### src/rtl/tone_sequencer.sv
// -----------------------------------------------------------------------------
// tone_sequencer
//
// Plays a queue of (period, duration) notes as a square wave. The host pushes
// notes into a small FIFO; the sequencer pops one note at a time and plays it.
// Each note starts with a single LOAD cycle. The period counter and the tick
// prescaler run by themselves and are cleared between notes, so the host never
// has to pulse a reset to start the next note.
//
// Optional build macro:
//   TONE_SEQ_STOP_EN - adds the 'stop' input. stop==1 at a clock edge empties
//                      the FIFO and returns the player to IDLE, exactly like
//                      reset. note_ready is not gated by stop, but any push on
//                      that edge is discarded. reset has priority over stop.
//
// Ports:
//   clk          in   system clock, rising edge
//   reset        in   synchronous, active-low reset
//   note_valid   in   host presents a note
//   note_period  in   half-period in clocks (0 = rest)
//   note_dur     in   note length in ticks of TICK_DIV clocks (0 = skip)
//   stop         in   abort playback and flush (TONE_SEQ_STOP_EN only)
//   note_ready   out  FIFO can accept a note
//   tone_out     out  square-wave audio output
//   count        out  current period-counter value
//   busy         out  high while in LOAD or PLAY
//   fifo_level   out  number of queued notes
//   o_dbg_state  out  FSM state (0 = IDLE, 1 = LOAD, 2 = PLAY)
//
// Handshake: a note is transferred on every rising clk edge where
// note_valid && note_ready. note_ready depends only on the registered FIFO
// level and the reset input, never on note_valid. When the FIFO is full,
// note_ready stays low even in a cycle where a pop frees a slot.
// -----------------------------------------------------------------------------
module tone_sequencer #(
  parameter int PERIOD_W = 8,
  parameter int DUR_W    = 8,
  parameter int DEPTH    = 4,
  parameter int TICK_DIV = 256
) (
  input  logic                      clk,
  input  logic                      reset,
  input  logic                      note_valid,
  input  logic [PERIOD_W-1:0]       note_period,
  input  logic [DUR_W-1:0]          note_dur,
`ifdef TONE_SEQ_STOP_EN
  input  logic                      stop,
`endif
  output logic                      note_ready,
  output logic                      tone_out,
  output logic [PERIOD_W-1:0]       count,
  output logic                      busy,
  output logic [$clog2(DEPTH):0]    fifo_level,
  output logic [1:0]                o_dbg_state
);

  localparam int AW = $clog2(DEPTH);
  localparam int LW = AW + 1;
  localparam int PW = $clog2(TICK_DIV);

  typedef enum logic [1:0] {
    S_IDLE = 2'd0,
    S_LOAD = 2'd1,
    S_PLAY = 2'd2
  } state_t;

  state_t              r_state;
  logic [PERIOD_W-1:0] r_mem_period [DEPTH];
  logic [DUR_W-1:0]    r_mem_dur    [DEPTH];
  logic [AW-1:0]       r_wr_ptr;
  logic [AW-1:0]       r_rd_ptr;
  logic [LW-1:0]       r_level;
  logic [PERIOD_W-1:0] r_period;
  logic [PERIOD_W-1:0] r_count;
  logic [DUR_W-1:0]    r_dur;
  logic [PW-1:0]       r_presc;
  logic                r_tone;

  logic                w_stop;
  logic                w_push;
  logic                w_pop;
  logic                w_tick;
  logic                w_note_end;
  logic [LW-1:0]       w_level_nxt;
  logic [PERIOD_W-1:0] w_head_period;
  logic [DUR_W-1:0]    w_head_dur;

`ifdef TONE_SEQ_STOP_EN
  assign w_stop = stop;
`else
  assign w_stop = 1'b0;
`endif

  assign note_ready  = reset && (r_level < LW'(DEPTH));
  assign w_push      = note_valid && note_ready;
  assign w_pop       = (r_state == S_LOAD) && (r_level != '0);
  // The level after this edge. A push on the same edge counts, so the next
  // note follows without an extra IDLE cycle.
  assign w_level_nxt = r_level + {{AW{1'b0}}, w_push} - {{AW{1'b0}}, w_pop};

  assign w_head_period = r_mem_period[r_rd_ptr];
  assign w_head_dur    = r_mem_dur[r_rd_ptr];

  assign w_tick     = (r_presc == PW'(TICK_DIV - 1));
  assign w_note_end = w_tick && (r_dur == DUR_W'(1));

  // The FIFO storage has no reset. Pointers and level alone decide what is valid.
  always_ff @(posedge clk) begin
    if (w_push) begin
      r_mem_period[r_wr_ptr] <= note_period;
      r_mem_dur[r_wr_ptr]    <= note_dur;
    end
  end

  always_ff @(posedge clk) begin
    if (!reset || w_stop) begin
      r_state  <= S_IDLE;
      r_wr_ptr <= '0;
      r_rd_ptr <= '0;
      r_level  <= '0;
      r_period <= '0;
      r_dur    <= '0;
      r_count  <= '0;
      r_presc  <= '0;
      r_tone   <= 1'b0;
    end else begin
      r_level <= w_level_nxt;
      if (w_push) r_wr_ptr <= r_wr_ptr + AW'(1);
      if (w_pop)  r_rd_ptr <= r_rd_ptr + AW'(1);

      case (r_state)
        S_IDLE: begin
          r_count <= '0;
          r_presc <= '0;
          r_tone  <= 1'b0;
          if (r_level != '0) r_state <= S_LOAD;
        end

        S_LOAD: begin
          r_period <= w_head_period;
          r_dur    <= w_head_dur;
          r_count  <= '0;
          r_presc  <= '0;
          r_tone   <= 1'b0;
          // A zero-length note is dropped here and never enters PLAY.
          if (w_head_dur == '0)
            r_state <= (w_level_nxt != '0) ? S_LOAD : S_IDLE;
          else
            r_state <= S_PLAY;
        end

        S_PLAY: begin
          r_presc <= w_tick ? '0 : r_presc + PW'(1);
          if (w_tick) r_dur <= r_dur - DUR_W'(1);

          if (w_note_end) begin
            r_count <= '0;
            r_tone  <= 1'b0;
            r_state <= (w_level_nxt != '0) ? S_LOAD : S_IDLE;
          end else if (r_period == '0) begin
            // Rest: the waveform stays silent for the whole duration.
            r_count <= '0;
            r_tone  <= 1'b0;
          end else if (r_count == r_period - PERIOD_W'(1)) begin
            r_count <= '0;
            r_tone  <= ~r_tone;
          end else begin
            r_count <= r_count + PERIOD_W'(1);
          end
        end

        default: r_state <= S_IDLE;
      endcase
    end
  end

  assign tone_out    = r_tone;
  assign count       = r_count;
  assign busy        = (r_state != S_IDLE);
  assign fifo_level  = r_level;
  assign o_dbg_state = r_state;

endmodule

### config.mk
export PLATFORM = asap7
export DESIGN_NAME = tone_sequencer
export DESIGN_NICKNAME = d
export VERILOG_FILES = /design/src/rtl/tone_sequencer.sv
export SDC_FILE = /design/constraint.sdc
export NUM_CORES = 1
export LEC_CHECK = 0
export BUFFER_PORTS_ARGS = -buffer_cell BUFx3_ASAP7_75t_R
export CAP_MARGIN = 20
export CORE_MARGIN = 1
export CORE_UTILIZATION = 60
export CORNER = TC
export CTS_BUF_LIST = BUFx4_ASAP7_75t_R
export DETAILED_ROUTE_END_ITERATION = 10
export PLACE_DENSITY = 0.81
export SLEW_MARGIN = 30
export SYNTH_ARGS = -nofsm -noshare
export SYNTH_HDL_FRONTEND = slang
export SYNTH_SLANG_ARGS = --single-unit
### constraint.sdc
# times in ps, capacitances in fF
create_clock -name clk -period 380 [get_ports clk]
set_input_delay 57 -clock clk [delete_from_list [all_inputs] [get_ports clk]]
set_output_delay 57 -clock clk [all_outputs]
set_load 1 [all_outputs]
## After elaboration in Yosys (flattened, before gate mapping)

Memory sizes are Yosys's and may differ from the RTL's. A register that Yosys moved wholly into a read port is not among the register bits.
Index checks and enable logic that the tools add are counted.

- Add/sub/neg operators: 8
- Magnitude comparators: 1
- Equality and inequality tests: 9
- Muxes and demuxes: 21
- Bitwise operators: 1
- Reductions and logical operators: 17

Operators by type and width:

| operator | number |
|---|---|
| case mux 8 bit (2 select lines) | 3 |
| two-way mux 8 bit | 5 |
| adder 8 x 1 -> 8 bit (second input constant) | 2 |
| zero test 8 bit | 2 |
| subtractor 8 x 1 -> 8 bit (second input constant) | 2 |
| two-way mux 2 bit | 5 |
| == test 8 x 1 -> 1 bit (second input constant) | 1 |
| == test 8 bit | 1 |
| == test 8 bit (second input constant) | 1 |
| two-way mux 1 bit | 6 |
| != test 2 bit (second input constant) | 3 |
| case mux 2 bit (3 select lines) | 1 |
| AND reduction 2 bit | 3 |
| nonzero test 2 bit | 3 |
| nonzero test 3 bit | 2 |
| adder 2 x 1 -> 2 bit (second input constant) | 2 |
| logical AND 1 bit | 4 |
| != test 4 bit (second input constant) | 1 |
| adder 3 x 1 -> 3 bit | 1 |
| less-than comparator 3 bit (second input constant) | 1 |
| subtractor 3 x 1 -> 3 bit | 1 |
| == test 2 x 1 -> 1 bit (second input constant) | 1 |
| == test 2 bit (second input constant) | 1 |
| zero test 2 bit | 1 |
| 4 further kinds | 4 |

- Bits in registers: 34
- Memory bits (writable): 64
- Bits of input ports: 19
- Output and inout port bits: 16
- Word-level logic and storage cells: 67
- Memories kept: 2

Memories:

| memory | depth | bits a word | rd ports | clocked after Yosys merged registers in | wr ports | line | text |
|---|---|---|---|---|---|---|---|
| r_mem_dur | 4 | 8 | 1 | 1 | 1 | 69 | `logic [DUR_W-1:0] r_mem_dur [DEPTH];` |
| r_mem_period | 4 | 8 | 1 | 1 | 1 | 68 | `logic [PERIOD_W-1:0] r_mem_period [DEPTH];` |

## Logic depth before layout (Yosys ltp)

- Depth after elaboration: 9
- Mapped depth: 9
- Depth with buffers taken out: 8

## Worst setup path after synthesis

Ideal clock, no wire load.

- Path kind: register -> register
- Start point: register r_level[1] (netlist: fifo_level[1])
- End point: register r_state[0] (netlist: o_dbg_state[0])
- Data arrival time: 280.5 ps
- Setup slack: 77.9 ps
- Stages on the path, launching flop included: 8
- Path buffers: 0
- Period minus slack after synthesis: 302.1 ps
- Cell sequence: DFFHQNx1 > AND3x1 > OR3x1 > XNOR2x2 > AND2x2 > FAx1 > AND4x1 > AOI211x1

- Cells in the longest elaborated chain, start to end: 9

RTL lines:

| what | line | text |
|---|---|---|
| from (decl) | 72 | `logic [LW-1:0] r_level;` |
| from (signal assigned) | 127 | `r_level <= w_level_nxt;` |
| less-than comparator 3 bit | 94 | `assign note_ready = reset && (r_level < LW'(DEPTH));` |
| logical AND 1 bit | 94 |  |
| logical AND 1 bit | 95 | `assign w_push = note_valid && note_ready;` |
| adder 3 x 1 -> 3 bit | 99 | `assign w_level_nxt = r_level + {{AW{1'b0}}, w_push} - {{AW{1'b0}}, w_pop};` |
| subtractor 3 x 1 -> 3 bit | 99 |  |
| nonzero test 3 bit | 147, 159 |  |
| two-way mux 1 bit | 147, 159 |  |
| two-way mux 2 bit, on equally long branches | 156, 146 |  |
| case mux 2 bit (3 select lines) | 131 | `case (r_state)` |
| to (signal assigned) | 147 | `r_state <= (w_level_nxt != '0) ? S_LOAD : S_IDLE;` |
| to (signal assigned) | 159 | `r_state <= (w_level_nxt != '0) ? S_LOAD : S_IDLE;` |
| to (decl) | 67 | `state_t r_state;` |

Several ways; a longest one is shown, not always the timed one. The select of a mux whose other input is x is not followed.
A chain may end at the register's enable or synchronous reset.

## Final worst setup path

Same ends and word-level chain as after synthesis.

==> metrics.txt <==
quantity of I/O buffers inserted on ports=34; wl on M2=512 um; highest fanout seen on the critical path=4; largest net degree at the start of global routing=34; length of the first detailed-routing pass in iterations=4; instance count of the mapped netlist=588; Max Cap Violations=0; clock sinks=108; Relative slew margins=0.647; clock buffer count from CTS=9; Initial Util=0.610; most used flip-flop cell after synthesis=DFFHQNx1_ASAP7_75t_R; category of the worst setup path launch point=register; first-pass GRT wire length=2060 um; clock skew=5.66 ps; endpoint type of the worst setup path=register; via count of the routed design=4796; most repeated cell in the gate-level netlist after synthesis=DFFHQNx1_ASAP7_75t_R; M3 Wirelength=591 um; portion of synthesized cell area occupied by the leading cell type=0.419; cells resized by post-CTS repair=0; IR Drop Worst-Case VDD=6.94 mV; Remaining Overflow, GRT=0; Synth-to-Final Area Change=7.08%; number of nets with antenna violations after detailed routing=0; CTS clk-pin slew, worst paths=31 ps; crit-path cells=AND3x1 > OR3x1 > XNOR2x2 > AND2x2 > FAx1 > AND4x1 > AOI211x1; outcome=completed; boundary pin count=35; CTS Root Buffer Type=BUFx4_ASAP7_75t_R; top cell type by total area after synthesis=DFFHQNx1_ASAP7_75t_R; WL final=1210 um; Residual DRC=0; commonest cells in the netlist=108 x DFFHQNx1_ASAP7_75t_R, 87 x AO21x1_ASAP7_75t_R, 77 x NOR2x1_ASAP7_75t_R, 62 x INVx1_ASAP7_75t_R, 48 x NAND2x1_ASAP7_75t_R; count of pins over their slew limit=0; die footprint=174 um^2; FMAX=3050 MHz; TritonCTS clock tree=built; Post-synth ARST share=0; core box area=123 um^2; Die Span X=13.2 um; share of cells above drive strength 1=0.248; vertical die dimension=13.2 um; Total Power=1.23 mW; net count of the finished layout=635; LEAKAGE=70.2 nW; postcts setup bufs=0; main area contributors after synthesis=DFFHQNx1_ASAP7_75t_R 42%, AO21x1_ASAP7_75t_R 10%, NOR2x1_ASAP7_75t_R 9.0%, OA211x2_ASAP7_75t_R 5.7%, NAND2x1_ASAP7_75t_R 5.6%; family with the most delay on the worst path=simple AND/OR/NAND/NOR gates; Util after Layout=0.653; Site Rows=41; required time reported for the critical path endpoint=437 ps; Seq/Total Area, Yosys=0.419; final setup violation count=0; vias per inst=6.83; buffers plus inverters on the worst setup path=0; summed instance area of the synthesized netlist=75.1 um^2; number of distinct library cells after synthesis=40; Arrival @ worst endpoint=385 ps; path class of the lowest-slack min-delay path=primary input to register; mean routed wirelength per cell=1.72 um; crit path kind=register to register; Worst path max stage delay=75 ps; detailed-placement wirelength estimate=880 um; M4 Routed Length=75 um; number of synthesis warnings=1; transition at the pin with the smallest max-transition slack=113 ps; antenna diode instance count=0; all-layer global routing usage=0.0882; average footprint of a synthesized cell=0.128 um^2; Final Cycle Share=0.863; net count after synthesis=608; fill count=641; unrepaired setup endpoints after global routing=false; H-Tree Depth=3; Hold Violations, Final=0; Post-Route Setup TNS=0 ps; pwr dens=15300 mW/mm^2; count of routing violations after the opening detailed-route iteration=107; clock latency of the later-clocked register in the worst-skew pair=68 ps; time the worst path needs with I/O delays and setup=328 ps; CTS Hold Bufs=0; flip-flop and latch count after synthesis=108; clock buffer depth=2; final weighted congestion in routability-driven placement=0.524; slowest CP cell=DFFHQNx1_ASAP7_75t_R; number of global-route vias before repair=4681
==> routing by layer <==
metal  track usage  share of wire  vias up
M7               0              0        -
M6               0              0        0
M5          0.0300          0.022        0
M4          0.0203          0.062       25
M3           0.174           0.49      192
M2           0.208           0.42     2559
M1               -              -     2020
==> where the power goes <==
part	internal (mW)	leakage, nW	switching (mW)
registers	0.514	24.1	0.0930
clock network	0.0529	1.58	0.107
logic	0.267	44.5	0.198
==> per-stage QoR <==
step	worst slack, ps	instances	hold slack [ps]	area [um^2]
after floorplan	77.9	588	63.4	75.1
after global placement	69.6	686	65.1	79.1
after detailed placement	56.2	686	66.0	79.1
after CTS	57.7	702	6.39	80.5
after global routing	46.0	702	2.82	80.5
final	52.2	702	7.86	80.5
==> worst paths after layout <==
path | startpoint | depth (start not counted) | slack (ps) | to
worst min register to register | r_presc[0] | 1 | 65 | r_presc[0]
worst max register to register | fifo_level[1] | 7 | 52 | o_dbg_state[0]
worst min-delay path | note_dur[7] | 2 | 8 | r_mem_dur[3][7]
worst max-delay path | fifo_level[1] | 7 | 52 | o_dbg_state[0]
==> cells in the final DEF, fill, tap and decap left out, types with 6 or more instances in the layout <==
| cell type | count |
|---|---|
| AND3x1_ASAP7_75t_R | 28 |
| AND4x1_ASAP7_75t_R | 7 |
| NOR2x1_ASAP7_75t_R | 77 |
| OR4x1_ASAP7_75t_R | 7 |
| XNOR2x2_ASAP7_75t_R | 13 |
| NAND2x1_ASAP7_75t_R | 48 |
| DFFHQNx1_ASAP7_75t_R | 108 |
| OAI21x1_ASAP7_75t_R | 6 |
| AO21x1_ASAP7_75t_R | 87 |
| AND2x2_ASAP7_75t_R | 12 |
| OR3x1_ASAP7_75t_R | 18 |
| BUFx3_ASAP7_75t_R | 43 |
| OA211x2_ASAP7_75t_R | 37 |
| OR2x2_ASAP7_75t_R | 7 |
| BUFx4_ASAP7_75t_R | 10 |
| INVx1_ASAP7_75t_R | 62 |
| OA21x2_ASAP7_75t_R | 7 |
==> kinds of logic after synthesis <==
| kind of cell | synth area share |
|---|---|
| buf+inv | 0.0706 |
| xor+xnor | 0.0386 |
| simple gates | 0.268 |
| compound gates | 0.199 |
| flops | 0.419 |
| fa+ha+maj | 0.00446 |
==> worst reg2reg max path, stage by stage, from the launching register on <==
cell and delay (ps):
DFFHQNx1_ASAP7_75t_R 75, AND3x1_ASAP7_75t_R 31, OR3x1_ASAP7_75t_R 42, XNOR2x2_ASAP7_75t_R 36, AND2x2_ASAP7_75t_R 24, FAx1_ASAP7_75t_R 66
AND4x1_ASAP7_75t_R 30, AOI211x1_ASAP7_75t_R 14
==> sequential cells by signal (all words and copies together) (netlist names), named ones only <==
signal	cells
r_rd_ptr	2
r_wr_ptr	2
fifo_level	3
count	8
r_mem_period	32
r_presc	8
r_mem_dur	32
r_period	8
r_dur	8
tone_out	1
o_dbg_state	2
==> cell type report <==
type / instances / area [um^2] / area share
clock buffers: 10 / 1.02 / 0.0127
flip-flops and latches: 108 / 31.5 / 0.391
inverters: 63 / 2.77 / 0.0344
repair buffers: 45 / 4.05 / 0.0504
multi-input cells: 388 / 38.3 / 0.477
well taps: 82 / 2.39 / 0.0297
clock inverters: 6 / 0.394 / 0.00489
Note: power is estimated with default switching activity, not from simulation.
